--- src/rtl/alu_shift_exec_unit.sv ---
`default_nettype none
// ============================================================================
//  Module   : alu_shift_exec_unit
//  Purpose  : Single-command ALU/shifter responder with valid/ready command
//             and response channels. Optional single-cycle barrel shifter is
//             enabled by defining ALU_SHIFT_EXEC_BARREL_SHIFT_EN.
//  Revision : 1.0  initial release
// ============================================================================
module alu_shift_exec_unit #(
    parameter int CNT_W = 16
) (
    input  logic             clk,
    input  logic             rst,
    input  logic             cmd_valid,
    output logic             cmd_ready,
    input  logic             cmd_sel,
    input  logic [67:0]      cmd_data,
    output logic             rsp_valid,
    input  logic             rsp_ready,
    output logic [33:0]      rsp_data,
    output logic             busy,
    output logic [CNT_W-1:0] ops_done
);

    localparam logic [1:0] S_IDLE   = 2'd0;
    localparam logic [1:0] S_ALU_EX = 2'd1;
    localparam logic [1:0] S_SHIFT  = 2'd2;
    localparam logic [1:0] S_RESP   = 2'd3;

    logic [1:0]       state_q, state_d;
    logic [67:0]      cmd_q, cmd_d;
    logic [33:0]      rsp_q, rsp_d;
    logic [CNT_W-1:0] ops_q, ops_d;

    // ALU datapath, operating on the latched command word
    logic [31:0] w_a, w_b, w_sum, w_alu_res;
    logic        w_cin, w_ovf_add, w_alu_ovf;
    logic [33:0] w_alu_rsp;
    logic        w_lr;
    logic [4:0]  w_shamt;

    assign w_a       = cmd_q[67] ? ~cmd_q[63:32] : cmd_q[63:32];
    assign w_b       = cmd_q[66] ? ~cmd_q[31:0]  : cmd_q[31:0];
    assign w_cin     = cmd_q[66];
    assign w_sum     = w_a + w_b + {31'b0, w_cin};
    assign w_ovf_add = (w_a[31] == w_b[31]) && (w_sum[31] != w_a[31]);
    assign w_lr      = cmd_q[37];
    assign w_shamt   = cmd_q[36:32];

    always_comb begin
        w_alu_res = 32'b0;
        w_alu_ovf = 1'b0;
        case (cmd_q[65:64])
            2'b00:   w_alu_res = w_a & w_b;
            2'b01:   w_alu_res = w_a | w_b;
            2'b10: begin
                w_alu_res = w_sum;
                w_alu_ovf = w_ovf_add;
            end
            default: w_alu_res = {31'b0, w_sum[31] ^ w_ovf_add};
        endcase
    end

    assign w_alu_rsp = {w_alu_ovf, (w_alu_res == 32'b0), w_alu_res};

`ifdef ALU_SHIFT_EXEC_BARREL_SHIFT_EN
    logic [31:0] w_barrel;
    assign w_barrel = w_lr ? (cmd_q[31:0] << w_shamt) : (cmd_q[31:0] >> w_shamt);
`else
    logic [31:0] work_q, work_d;
    logic [4:0]  cnt_q, cnt_d;
    logic [31:0] w_step;

    // shamt of zero still spends one cycle in SHIFT, but without moving bits
    assign w_step = (w_shamt == 5'd0) ? work_q :
                    (w_lr ? {work_q[30:0], 1'b0} : {1'b0, work_q[31:1]});
`endif

    // State register
    always_ff @(posedge clk) begin
        if (rst) begin
            state_q <= S_IDLE;
        end else begin
            state_q <= state_d;
        end
    end

    // Next-state logic
    always_comb begin
        state_d = state_q;
        case (state_q)
            S_IDLE: begin
                if (cmd_valid) begin
                    state_d = cmd_sel ? S_SHIFT : S_ALU_EX;
                end
            end
            S_ALU_EX: state_d = S_RESP;
            S_SHIFT: begin
`ifdef ALU_SHIFT_EXEC_BARREL_SHIFT_EN
                state_d = S_RESP;
`else
                if (cnt_q == 5'd1) begin
                    state_d = S_RESP;
                end
`endif
            end
            S_RESP: begin
                if (rsp_ready) begin
                    state_d = S_IDLE;
                end
            end
            default: state_d = S_IDLE;
        endcase
    end

    // Output logic
    always_comb begin
        cmd_ready = (state_q == S_IDLE);
        rsp_valid = (state_q == S_RESP);
        busy      = (state_q != S_IDLE);
    end

    // Datapath next-value logic
    always_comb begin
        cmd_d = cmd_q;
        rsp_d = rsp_q;
        ops_d = ops_q;
`ifndef ALU_SHIFT_EXEC_BARREL_SHIFT_EN
        work_d = work_q;
        cnt_d  = cnt_q;
`endif
        case (state_q)
            S_IDLE: begin
                if (cmd_valid) begin
                    cmd_d = cmd_data;
`ifndef ALU_SHIFT_EXEC_BARREL_SHIFT_EN
                    work_d = cmd_data[31:0];
                    cnt_d  = (cmd_data[36:32] == 5'd0) ? 5'd1 : cmd_data[36:32];
`endif
                end
            end
            S_ALU_EX: rsp_d = w_alu_rsp;
            S_SHIFT: begin
`ifdef ALU_SHIFT_EXEC_BARREL_SHIFT_EN
                rsp_d = {2'b00, w_barrel};
`else
                work_d = w_step;
                cnt_d  = cnt_q - 5'd1;
                if (cnt_q == 5'd1) begin
                    rsp_d = {2'b00, w_step};
                end
`endif
            end
            S_RESP: begin
                if (rsp_ready) begin
                    ops_d = ops_q + CNT_W'(1);
                end
            end
            default: ;
        endcase
    end

    always_ff @(posedge clk) begin
        if (rst) begin
            cmd_q <= 68'b0;
            rsp_q <= 34'b0;
            ops_q <= '0;
`ifndef ALU_SHIFT_EXEC_BARREL_SHIFT_EN
            work_q <= 32'b0;
            cnt_q  <= 5'b0;
`endif
        end else begin
            cmd_q <= cmd_d;
            rsp_q <= rsp_d;
            ops_q <= ops_d;
`ifndef ALU_SHIFT_EXEC_BARREL_SHIFT_EN
            work_q <= work_d;
            cnt_q  <= cnt_d;
`endif
        end
    end

    assign rsp_data = rsp_q;
    assign ops_done = ops_q;

endmodule
`default_nettype wire

--- config.mk ---
export PLATFORM = asap7
export DESIGN_NAME = alu_shift_exec_unit
export DESIGN_NICKNAME = d
export VERILOG_FILES = /design/src/rtl/alu_shift_exec_unit.sv
export SDC_FILE = /design/constraint.sdc
export NUM_CORES = 1
export LEC_CHECK = 0
export ABC_AREA = 1
export BUFFER_PORTS_ARGS = -buffer_cell BUFx4_ASAP7_75t_R
export CELL_PAD_IN_SITES_DETAIL_PLACEMENT = 0
export CELL_PAD_IN_SITES_GLOBAL_PLACEMENT = 1
export CORE_MARGIN = 1
export CORE_UTILIZATION = 42
export CORNER = BC
export CTS_CLUSTER_SIZE = 14
export DETAILED_ROUTE_END_ITERATION = 8
export PLACE_DENSITY = 0.8
export SETUP_SLACK_MARGIN = 5.0
export SYNTH_ARGS = -nofsm -noshare
export SYNTH_HDL_FRONTEND = slang
export SYNTH_SLANG_ARGS = --single-unit
--- constraint.sdc ---
# times in ps, capacitances in fF
create_clock -name clk -period 360 [get_ports clk]
set_input_delay 72 -clock clk [delete_from_list [all_inputs] [get_ports clk]]
set_output_delay 72 -clock clk [all_outputs]
set_load 1 [all_outputs]
* Word-level counts from Yosys, hierarchy flattened *
Cells that the tools add are included.

storage, ports and cells
  register bits after elaboration = 157
  word-level logic and storage cells = 58
  output and inout bits = 53
  input port bits = 73

cells by class
  mux-type cells = 18
  $add $sub $neg = 4
  reductions and logical operators = 14
  equality and inequality tests = 11
  bitwise logic cells = 5

operator list
  cell                                                                number
  32-bit 2-to-1 mux                                                   5
  32-bit case mux with 3 select lines                                 1
  34-bit case mux with 2 select lines                                 1
  32-bit NOT                                                          2
  32-bit case mux with 2 select lines                                 1
  34-bit 2-to-1 mux                                                   1
  32-bit by 1-bit adder with 32-bit output                            1
  32-bit adder                                                        1
  32-bit bitwise AND                                                  1
  32-bit logical NOT                                                  1
  32-bit bitwise OR                                                   1
  16-bit by 1-bit adder with 16-bit output, second input constant     1
  5-bit logical NOT                                                   2
  5-bit 2-to-1 mux                                                    2
  5-bit case mux with 2 select lines                                  1
  2-bit 2-to-1 mux                                                    4
  2-bit case mux with 4 select lines                                  1
  2-bit AND reduction                                                 4
  2-bit == test, second input constant                                3
  2-bit nonzero test                                                  3
  5-bit by 1-bit == test with 1-bit output, second input constant     1
  5-bit by 1-bit subtractor with 5-bit output, second input constant  1
  2-bit by 1-bit == test with 1-bit output, second input constant     2
  2-bit logical NOT                                                   2
  8 further kinds                                                     9

* Depth between registers and ports, before layout *
Gate-level depths: netlist of run 1.

  word-level depth = 10
  depth in mapped cells = 20
  gate-level depth less buffers = 18

* Least setup slack after synthesis of run 1 *
No wires, ideal clock.

  path type = register to register
  start = reg cmd_q[67]
  end = reg rsp_q[32] (netlist: rsp_data[32])
  buffers on the path = 3
  period minus slack after synthesis = 361.2 ps
  arrival = 350.9 ps
  cell stages (with the launch flop) = 19
  library setup time = 10.4 ps
  path slack = -1.2 ps
  data required time = 349.6 ps
  cells stage by stage = DFFHQNx1 BUFx12f BUFx12f BUFx12f XNOR2x1 OAI21x1 FAx1 AOI21x1 OAI21x1 NOR3x1 NOR2x2 OAI21x1 AND2x2 OAI21x1 NOR2x1 NAND3x1 NOR2x1 NAND2x1 AOI21x1

on the way
  word-level cells in the longest chain between the ends = 9
  elaborated cells between the ends (all ways) = 12
  those cells by class = add/sub: 2; eq/ne: 2; mux: 3; bitwise: 3; reduce/logical: 2

RTL lines
  what                                      line  text
  from (decl)                               31    logic [67:0] cmd_q, cmd_d;
  from (signal assigned)                    173   cmd_q <= cmd_d;
  32-bit 2-to-1 mux (*)                     42    assign w_a = cmd_q[67] ? ~cmd_q[63:32] : cmd_q[63:32];
  32-bit adder                              45    assign w_sum = w_a + w_b + {31'b0, w_cin};
  32-bit by 1-bit adder with 32-bit output  45
  1-bit != test                             46    assign w_ovf_add = (w_a[31] == w_b[31]) && (w_sum[31] != w_a[31]);
  1-bit logical AND                         46
  1-bit bitwise XOR                         60    default: w_alu_res = {31'b0, w_sum[31] ^ w_ovf_add};
  32-bit case mux with 3 select lines (*)   53    case (cmd_q[65:64])
  32-bit logical NOT (*)                    64    assign w_alu_rsp = {w_alu_ovf, (w_alu_res == 32'b0), w_alu_res};
  34-bit case mux with 2 select lines (*)   132   case (state_q)
  to (signal assigned)                      174   rsp_q <= rsp_d;
  to (decl)                                 32    logic [33:0] rsp_q, rsp_d;

Mark *: on every way between the ends. The rest lies on a longest branch, timed or not.
A chain may end at the register's enable or synchronous reset.

* Final worst setup path of run 1 *
  start = reg cmd_q[66]
  end = reg rsp_q[32] (netlist: rsp_data[32])

on the way
  word-level cells in the longest chain between the ends = 9
  elaborated cells between the ends (all ways) = 12
  those cells by class = add/sub: 2; eq/ne: 2; mux: 3; bitwise: 3; reduce/logical: 2

RTL lines
  what                                      line  text
  32-bit 2-to-1 mux                         43    assign w_b = cmd_q[66] ? ~cmd_q[31:0] : cmd_q[31:0];
  32-bit adder                              45
  32-bit by 1-bit adder with 32-bit output  45
  1-bit != test                             46
  1-bit logical AND                         46
  1-bit bitwise XOR                         60
  32-bit case mux with 3 select lines (*)   53
  32-bit logical NOT (*)                    64
  34-bit case mux with 2 select lines (*)   132

Marks and branches as above.

==> flow_summary.ini, run 1 <==
[drt]
postRouteAntennaNets = 0
detailedRoute.firstPassIterationCount = 4
detailedRoute.firstIterationViolations = 280
wirelength_um = 4980
route.detailed.wl_per_inst_um = 2.56
vias = 14402
avgViaCountPerCell = 7.41
drc_errors = 0

[pwr]
sw_share_pct = 41.5
clkPwrFrac_pct = 22.7
share_seq_of_total_power_pct = 24.4
power_mw = 3.91
netSwitchingPower_mw = 1.63
peakVddDrop_mv = 6.59
p_int_mw = 2.29
power_frac_comb_pct = 52.9
powerDensity_mw_per_mm2 = 17800
power.leakage_nw = 146

[placed_design]
hpwlAfterDp_um = 4100
port_buffers = 125
gp_congestion = 0.631
placed_cells = 1912

[sta]
finClkSkew_ps = 8.38
final-max-slew-violation-count = 0
rsz0062_at_grt = no
setup_tns_ps = 0
clock.fmax_ghz = 2.90
slew_headroom_pct = 50.9
min_period_ps = 345
final.period_utilization_pct = 96.0
finalSetupViolCount = 0
tightest_slew_ps = 157
hold_viol_final = 0

[worst_setup_path]
timing.rr.end = rsp_data[32]$_SDFFE_PP0P_
rrSetupSlack_ps = 15
cp.required_ps = 409
worstSetupEndpointType = flip-flop
path_class = reg2reg
crit_path_max_fanout = 25
worst_r2r_startpoint = cmd_q[66]$_SDFFE_PP0P_
critical_path.startpoint_type = flip-flop
r2r.worst_path.cells = 17
cp.arrival_ps = 395

[worst_hold_path]
hold_path_end = state_q[1]$_SDFFE_PP0P_
hold_path.class = in2reg
hold_path_depth = 3
hp-start = rsp_ready

[cts]
postCtsSetupRepairBufs = 0
post_cts_hold_buffer_count = 0
cts.reportedPaths.clkPinSlew_ps = 12
number_of_clock_buffers_inserted_by_tritoncts = 17
cts_resized = 0
cts_sinks = 157
maximum_buffer_depth_of_the_clock_tree = 2
clk_latency_ps = 68
cts_tree = done
h_tree_depth = 4
cts-root-buf = BUFx8_ASAP7_75t_R

[yosys]
synth.lib_cells_used.distinct = 39
post_synth_inst_count = 1683
synth_top_cells_by_area = DFFHQNx1_ASAP7_75t_R 23%, NAND2x1_ASAP7_75t_R 9.4%, NOR2x1_ASAP7_75t_R 9.1%
synth_top_flop_cell = DFFHQNx1_ASAP7_75t_R
netlist.area_leader.share_pct = 23.0
synth-async-reset-ratio_pct = 0
number_of_warnings_printed_during_yosys_synthesis = 1
synthesis.area_per_instance_um2 = 0.118
synth_top_area_cell = DFFHQNx1_ASAP7_75t_R
synth-seq-cells = 157
postSynthNetCount = 1757
netlist_area_um2 = 199
synth.yosys.seq_area_share_pct = 23.0

[finish]
drive_gt1_share_pct = 32.5
areaGrowthSynthToFinish_pct = 10.8
fin_util_pct = 47.0
finish.net_count = 1845
layout.cells.non_filler = 1944
antenna-diode-count = 0

[global_routing]
grt_first_pass_wirelength_um = 7460
total_congestion_overflow_after_global_routing = 0
global_route.usage.total_pct = 10.7
maximum_number_of_pins_on_one_net_before_global_route_repair = 63
first_global_vias = 12966

[run]
timing.max_cap.violations = 0

[floorplanning]
io_count = 126
dieArea_um2 = 565
die_w_um = 23.8
initial_util_pct = 42.4
die_h_um = 23.8
core_um2 = 469
fp-row-count = 80

[outcome]
status = finished clean
==> worst max-delay path by stage <==
stage                     depth (start not counted)                        end              startpoint
after floorplan                                  18  rsp_data[32]$_SDFFE_PP0P_  cmd_q[67]$_SDFFE_PP0P_
after CTS                                        16  rsp_data[32]$_SDFFE_PP0P_  cmd_q[67]$_SDFFE_PP0P_
final                                            17  rsp_data[32]$_SDFFE_PP0P_  cmd_q[66]$_SDFFE_PP0P_
after global routing                             18  rsp_data[32]$_SDFFE_PP0P_  cmd_q[66]$_SDFFE_PP0P_
after detailed placement                         16  rsp_data[32]$_SDFFE_PP0P_  cmd_q[67]$_SDFFE_PP0P_
after global placement                           16  rsp_data[32]$_SDFFE_PP0P_  cmd_q[67]$_SDFFE_PP0P_
==> layer usage <==
metal / global-route usage, % / wire length, µm / vias up
M7: 0 / 0 / -
M6: 0 / 0 / 0
M5: 2.65 / 156 / 0
M4: 3.18 / 409 / 102
M3: 21.9 / 2450 / 733
M2: 24.5 / 1970 / 7910
M1: - / - / 5657
==> synthesized netlist by cell type, types with 3 or more instances <==
cell	n
NAND2x1_ASAP7_75t_R	213
NOR2x1_ASAP7_75t_R	206
INVx1_ASAP7_75t_R	174
AO21x1_ASAP7_75t_R	166
DFFHQNx1_ASAP7_75t_R	157
AOI21x1_ASAP7_75t_R	113
OAI21x1_ASAP7_75t_R	93
XOR2x2_ASAP7_75t_R	92
AND2x2_ASAP7_75t_R	84
BUFx2_ASAP7_75t_R	75
OA21x2_ASAP7_75t_R	74
XNOR2x2_ASAP7_75t_R	50
OA211x2_ASAP7_75t_R	46
AOI221x1_ASAP7_75t_R	33
AND3x1_ASAP7_75t_R	16
NOR2x2_ASAP7_75t_R	14
NAND2x2_ASAP7_75t_R	13
BUFx6f_ASAP7_75t_R	9
NAND3x1_ASAP7_75t_R	7
NOR3x1_ASAP7_75t_R	6
AOI211x1_ASAP7_75t_R	5
BUFx12f_ASAP7_75t_R	5
OR4x1_ASAP7_75t_R	5
XOR2x1_ASAP7_75t_R	5
XNOR2x1_ASAP7_75t_R	4
BUFx3_ASAP7_75t_R	3
==> metrics by stage <==
stage / setup slack [ps] / hold WS [ps] / area [µm²]
2_1_floorplan: -0.531 / 40.5 / 199
3_3_place_gp: 15.3 / 42.7 / 212
3_5_place_dp: 16.2 / 41.7 / 212
4_1_cts: 13.2 / 30.6 / 220
5_1_grt: 5.41 / 34.5 / 220
6_report: 14.6 / 36.6 / 220
==> cells in the final DEF, fill, tap and decap left out, drive strengths merged, types with 5 or more instances in the layout <==
cell and instances:
AND2 84, AND3 17, AO21 166, AOI21 113, AOI211 5, AOI221 33, BUF 183, CKINVDC 5
DFFHQN 157, INV 183, NAND2 226, NAND3 7, NOR2 220, NOR3 6, OA21 74, OA211 46
OAI21 93, OR4 5, XNOR2 54, XOR2 97
==> power groups by stage <==
stage	Combinational [mW]	Sequential (mW)	Clock [mW]
detailed placement	2.06	0.976	0
global route	2.15	0.962	0.917
finish	2.07	0.954	0.889
floorplan	1.80	0.951	0
global placement	2.05	0.976	0
CTS	2.07	0.956	0.894
==> cell families after synthesis <==
logic type / synth area share [%]
xor gates and xnor gates: 12.2
and+or+nand+nor: 26.4
DFF: 23.0
buffers and inverters: 8.23
adders and majority gates: 0.169
AOI/OAI and AO/OA: 30.0
==> flip-flops by register name (all words and copies together), names as in the netlist <==
name and count:
state_q 2, rsp_data 34, ops_done 16, work_q 32
cmd_q 68, cnt_q 5
==> critical path, stage by stage, from the launching register on <==
cell and delay, ps:
DFFHQNx2_ASAP7_75t_R 52, BUFx6f_ASAP7_75t_R 24, XOR2x2_ASAP7_75t_R 36, AND2x2_ASAP7_75t_R 20, NOR2x1_ASAP7_75t_R 15, INVx1_ASAP7_75t_R 15
NOR2x1_ASAP7_75t_R 14, NAND2x1_ASAP7_75t_R 16, NOR2x1_ASAP7_75t_R 13, AND2x2_ASAP7_75t_R 18, AND2x2_ASAP7_75t_R 17, NOR2x1_ASAP7_75t_R 9
AOI21x1_ASAP7_75t_R 8, AOI21x1_ASAP7_75t_R 16, NAND3x1_ASAP7_75t_R 11, NOR2x1_ASAP7_75t_R 10, NAND2x1_ASAP7_75t_R 8, AOI21x1_ASAP7_75t_R 9
==> cell type report <==
| cell class | instances | area, µm² |
|---|---|---|
| sequential | 157 | 45.8 |
| multi-input combinational | 1256 | 137 |
| fill | 2429 | 248 |
| clock buffer | 20 | 6.30 |
| clock inverter | 12 | 2.30 |
| inverter | 176 | 7.74 |
| timing repair buffer | 163 | 16.7 |
| tap | 160 | 4.67 |
Power figures use the tool's default switching activity.
==> inputs of run 2 (changes only) <==
Settings changed: BUFFER_PORTS_ARGS -buffer_cell BUFx4_ASAP7_75t_R to default, DONT_BUFFER_PORTS from default to 1, PLACE_DENSITY 0.8 to 0.77.
==> flow_summary.ini, run 2 (synthesis gave the netlist of run 1 again) <==
[outcome]
status = finished clean

[floorplanning]
fp-row-count = 80
die_w_um = 23.8
dieArea_um2 = 565
io_count = 126
initial_util_pct = 42.4
core_um2 = 469
die_h_um = 23.8

[placed_design]
port_buffers = 0
gp_congestion = 0.615
hpwlAfterDp_um = 4100
dp_slack_ps = 5.21

[sta]
hold_viol_final = 0
min_period_ps = 339
setup_tns_ps = 0
final-max-slew-violation-count = 0
slew_headroom_pct = 41.4
clock.fmax_ghz = 2.95
rsz0062_at_grt = no
finClkSkew_ps = 14.6
finalSetupViolCount = 0
final.period_utilization_pct = 94.3
tightest_slew_ps = 188
setup_slack_ps = 20.6

[worst_setup_path]
r2r.worst_path.cells = 15
cp.arrival_ps = 382
rrSetupSlack_ps = 21
worstSetupEndpointType = flip-flop
timing.rr.end = rsp_data[30]$_SDFFE_PP0P_
critical_path.startpoint_type = flip-flop
crit_path_max_fanout = 23
cp.required_ps = 402
path_class = reg2reg
worst_r2r_startpoint = cmd_q[66]$_SDFFE_PP0P_

[cts]
post_cts_hold_buffer_count = 0
number_of_clock_buffers_inserted_by_tritoncts = 17
maximum_buffer_depth_of_the_clock_tree = 2
cts-root-buf = BUFx8_ASAP7_75t_R
clk_latency_ps = 69
cts.reportedPaths.clkPinSlew_ps = 11
h_tree_depth = 4
cts_sinks = 157
cts_tree = done

[finish]
mostFrequentLayoutCell = NAND2x1_ASAP7_75t_R
largest_register = cmd_q
finish.net_count = 1719
areaGrowthSynthToFinish_pct = 4.96
drive_gt1_share_pct = 27.4
largest_register_ffs = 68
antenna-diode-count = 0
most_frequent_cells_in_the_layout = 211 x NAND2x1_ASAP7_75t_R, 206 x NOR2x1_ASAP7_75t_R, 173 x INVx1_ASAP7_75t_R, 166 x AO21x1_ASAP7_75t_R, 155 x DFFHQNx1_ASAP7_75t_R

[global_routing]
maximum_number_of_pins_on_one_net_before_global_route_repair = 66
first_global_vias = 12456
global_route.usage.total_pct = 10.7
total_congestion_overflow_after_global_routing = 0
grt_first_pass_wirelength_um = 7380

[pwr]
powerDensity_mw_per_mm2 = 18700
peakVddDrop_mv = 6.17
power.leakage_nw = 137

[drt]
avgViaCountPerCell = 7.68
detailedRoute.firstIterationViolations = 194
drc_errors = 0
detailedRoute.firstPassIterationCount = 4
postRouteAntennaNets = 0
wirelength_um = 5010
vias = 13964
route.detailed.wl_per_inst_um = 2.75

[worst_hold_path]
hold_path_depth = 1
hp-start = rst
hold_path.class = in2reg
hold_path_end = cnt_q[1]$_SDFFE_PP0P_

[run]
timing.max_cap.violations = 0
[run 2: changes by cell type in the layout (fill, tap and decap cells not counted), sizes merged]
cell / previous run / this run
CKINVDC: 5 / 4
INV: 183 / 179
BUF: 183 / 62
[run 2: area by class of cell]
class                      instances  area (µm²)
fill                            2352         260
clock buffer                      25        7.71
sequential                       157        45.8
multi-input combinational       1256         137
tap                              160        4.67
timing repair buffer              37        4.17
clock inverter                     7        1.68
inverter                         176        7.74
[run 2: how the worst max path moves through the flow]
stage	start	end	slack [ps]	depth (start not counted)
2_1_floorplan	cmd_q[67]$_SDFFE_PP0P_	rsp_data[32]$_SDFFE_PP0P_	-0.5	18
3_3_place_gp	cmd_q[67]$_SDFFE_PP0P_	rsp_data[32]$_SDFFE_PP0P_	6	16
3_5_place_dp	cmd_q[67]$_SDFFE_PP0P_	rsp_data[32]$_SDFFE_PP0P_	5	16
4_1_cts	cmd_q[67]$_SDFFE_PP0P_	rsp_data[32]$_SDFFE_PP0P_	8	16
5_1_grt	cmd_q[66]$_SDFFE_PP0P_	rsp_data[32]$_SDFFE_PP0P_	6	15
6_report	cmd_q[66]$_SDFFE_PP0P_	rsp_data[30]$_SDFFE_PP0P_	21	15
[run 2: timing repair]
item	in CTS	in global routing
gates resized for setup	0	1
setup endpoints to repair	0	3
setup buffers	0	2
[run 2: worst max-delay path, stage by stage, from the launching register on]
cell and delay (ps):
DFFHQNx2_ASAP7_75t_R 51, BUFx6f_ASAP7_75t_R 24, XOR2x2_ASAP7_75t_R 37, XOR2x2_ASAP7_75t_R 32, NAND2x1_ASAP7_75t_R 13, INVx1_ASAP7_75t_R 10, NAND2x1_ASAP7_75t_R 12, INVx1_ASAP7_75t_R 8
AO21x1_ASAP7_75t_R 19, NAND2x1_ASAP7_75t_R 11, NAND2x1_ASAP7_75t_R 15, NOR2x1_ASAP7_75t_R 13, AOI21x1_ASAP7_75t_R 11, AOI21x1_ASAP7_75t_R 13, AO21x1_ASAP7_75t_R 21, AOI221x1_ASAP7_75t_R 12
[run 2: metal layers]
metal	up-vias	GRT usage [%]	share of wire, %	routed length, µm
M1	5406	-	-	-
M4	98	4.92	11	561
M5	4	2.32	2.6	129
M3	717	21.7	49	2430
M6	0	0	0	0
M2	7739	23.3	38	1880
M7	-	0	0	0
[run 2: through the flow]
| stage | std cells | area [µm²] | power (mW) | util, % | hold WS (ps) |
|---|---|---|---|---|---|
| 2_1_floorplan | 1683 | 199 | 2.75 | - | 40.5 |
| 3_3_place_gp | 1784 | 199 | 2.92 | 42.4 | 42.7 |
| 3_5_place_dp | 1784 | 199 | 2.93 | 42.4 | 42.4 |
| 4_1_cts | 1816 | 208 | 3.90 | 44.4 | 4.44 |
| 5_1_grt | 1818 | 209 | 4.02 | 44.5 | 5.63 |
| 6_report | 1818 | 209 | 3.90 | 44.5 | 9.37 |
[run 2: report_power, final]
part / internal, mW / leakage, nW / switching, mW / total [mW]
logic: 0.819 / 103 / 1.15 / 1.97
clock network: 0.640 / 8.48 / 0.341 / 0.981
registers: 0.847 / 25.6 / 0.107 / 0.954
==> inputs of run 3 (changes only) <==
--- a/config.mk
+++ b/config.mk
@@ -18,2 +18,3 @@
 export SETUP_SLACK_MARGIN = 5.0
+export SKIP_CTS_REPAIR_TIMING = 1
 export SYNTH_ARGS = -nofsm -noshare
--- a/constraint.sdc
+++ b/constraint.sdc
@@ -4,2 +4,2 @@
 set_output_delay 72 -clock clk [all_outputs]
-set_load 1 [all_outputs]
+set_load 5 [all_outputs]
==> flow_summary.ini, run 3 (synthesis gave the netlist of run 1 again) <==
[pwr]
power.leakage_nw = 136
peakVddDrop_mv = 6.45
powerDensity_mw_per_mm2 = 18500

[finish]
area_taken_by_multi_input_logic_gates_um2 = 137
nFillCells = 2353
area.sequential_um2 = 45.8
antenna-diode-count = 0
drive_gt1_share_pct = 27.6
most_frequent_cells_in_the_layout = 211 x NAND2x1_ASAP7_75t_R, 206 x NOR2x1_ASAP7_75t_R, 173 x INVx1_ASAP7_75t_R, 166 x AO21x1_ASAP7_75t_R, 155 x DFFHQNx1_ASAP7_75t_R
finish.net_count = 1724
areaGrowthSynthToFinish_pct = 4.45
postLayoutCellArea_um2 = 208
mostFrequentLayoutCell = NAND2x1_ASAP7_75t_R
largest_register = cmd_q
largest_register_ffs = 68

[floorplanning]
dieArea_um2 = 565
die_h_um = 23.8
fp-row-count = 80
core_um2 = 469
io_count = 126
die_w_um = 23.8
initial_util_pct = 42.4

[placed_design]
port_buffers = 0
dpl_cell_area_um2 = 199
dp_slack_ps = 3.54
hpwlAfterDp_um = 4110
gp_congestion = 0.600

[drt]
avgViaCountPerCell = 7.72
postRouteAntennaNets = 0
detailedRoute.firstPassIterationCount = 4
route.detailed.wl_per_inst_um = 2.75
vias = 14080
drc_errors = 0
wirelength_um = 5010
detailedRoute.firstIterationViolations = 328

[cts]
maximum_buffer_depth_of_the_clock_tree = 2
cts.reportedPaths.clkPinSlew_ps = 12
cts_sinks = 157
clk_latency_ps = 63
number_of_clock_buffers_inserted_by_tritoncts = 17
h_tree_depth = 4
cts_tree = done
cts-root-buf = BUFx8_ASAP7_75t_R

[sta]
final-max-slew-violation-count = 0
final.period_utilization_pct = 95.9
finClkSkew_ps = 8.31
tightest_slew_ps = 153
finalSetupViolCount = 0
hold_viol_final = 0
clock.fmax_ghz = 2.90
rsz0062_at_grt = no
slew_headroom_pct = 52.3
setup_slack_ps = 14.8
min_period_ps = 345

[worst_hold_path]
hold_path.class = in2reg

[run]
timing.max_cap.violations = 0

[worst_setup_path]
worstSetupEndpointType = flip-flop
crit_path_max_fanout = 22
cp.arrival_ps = 393
cp.required_ps = 408
critical_path.startpoint_type = flip-flop
path_class = reg2reg

[global_routing]
first_global_vias = 12431
total_congestion_overflow_after_global_routing = 0
grt_first_pass_wirelength_um = 7360
global_route.usage.total_pct = 10.7
maximum_number_of_pins_on_one_net_before_global_route_repair = 50

[outcome]
status = finished clean
[run 3: path summary, 6_finish.rpt]
kind | to | start | slack, ps | depth (start not counted)
hold reg to reg | rsp_data[25]$_SDFFE_PP0P_ | rsp_data[25]$_SDFFE_PP0P_ | 43 | 1
setup reg to reg | rsp_data[32]$_SDFFE_PP0P_ | cmd_q[67]$_SDFFE_PP0P_ | 15 | 19
hold / removal | cnt_q[1]$_SDFFE_PP0P_ | rst | 8 | 1
setup / recovery | rsp_data[32]$_SDFFE_PP0P_ | cmd_q[67]$_SDFFE_PP0P_ | 15 | 19
[run 3: metrics by stage]
step                      std cells  hold WS [ps]  TNS [ps]  util [%]  power, mW
after floorplan                1683          40.5     -1.20         -       2.81
after global placement         1786          42.7         0      42.4       2.98
after detailed placement       1786          42.9         0      42.4       2.99
after CTS                      1818          4.62         0      44.2       3.83
after global routing           1823          4.51         0      44.3       3.95
final                          1823          8.28         0      44.3       3.84
[run 3: metal layers]
layer  track usage (%)  vias up  wire [µm]
M7                   0        -          0
M2                23.7     7847       1890
M3                21.8      724       2450
M6                   0        0          0
M1                   -     5416          -
M4                4.61       93        567
M5                1.70        0         99
[run 3: layout make-up]
class	count	share of cell area (%)
clock buffer	22	2.97
clock inverter	10	1.05
inverter	176	3.73
multi-input combinational	1256	65.9
sequential	157	22.1
tap	160	2.25
timing repair buffer	42	2.02
[run 3: report_power, final]
| group | internal [mW] | switching (mW) | total, mW |
|---|---|---|---|
| Clock | 0.513 | 0.342 | 0.855 |
| Combinational | 0.816 | 1.21 | 2.03 |
| Sequential | 0.847 | 0.110 | 0.957 |
[run 3: critical path, cell delays in order, from the launching register on]
cell	delay (ps)
DFFHQNx2_ASAP7_75t_R	41
BUFx6f_ASAP7_75t_R	19
BUFx6f_ASAP7_75t_R	20
XOR2x2_ASAP7_75t_R	38
XOR2x2_ASAP7_75t_R	29
NAND2x1_ASAP7_75t_R	18
NOR2x1_ASAP7_75t_R	16
NAND2x1_ASAP7_75t_R	15
NOR2x1_ASAP7_75t_R	12
OAI21x1_ASAP7_75t_R	8
NAND2x1_ASAP7_75t_R	13
INVx1_ASAP7_75t_R	10
NAND2x1_ASAP7_75t_R	8
AOI21x1_ASAP7_75t_R	12
NAND2x1_ASAP7_75t_R	9
NOR2x1_ASAP7_75t_R	10
NAND2x1_ASAP7_75t_R	8
NOR2x1_ASAP7_75t_R	9
NAND2x1_ASAP7_75t_R	8
AOI21x1_ASAP7_75t_R	8
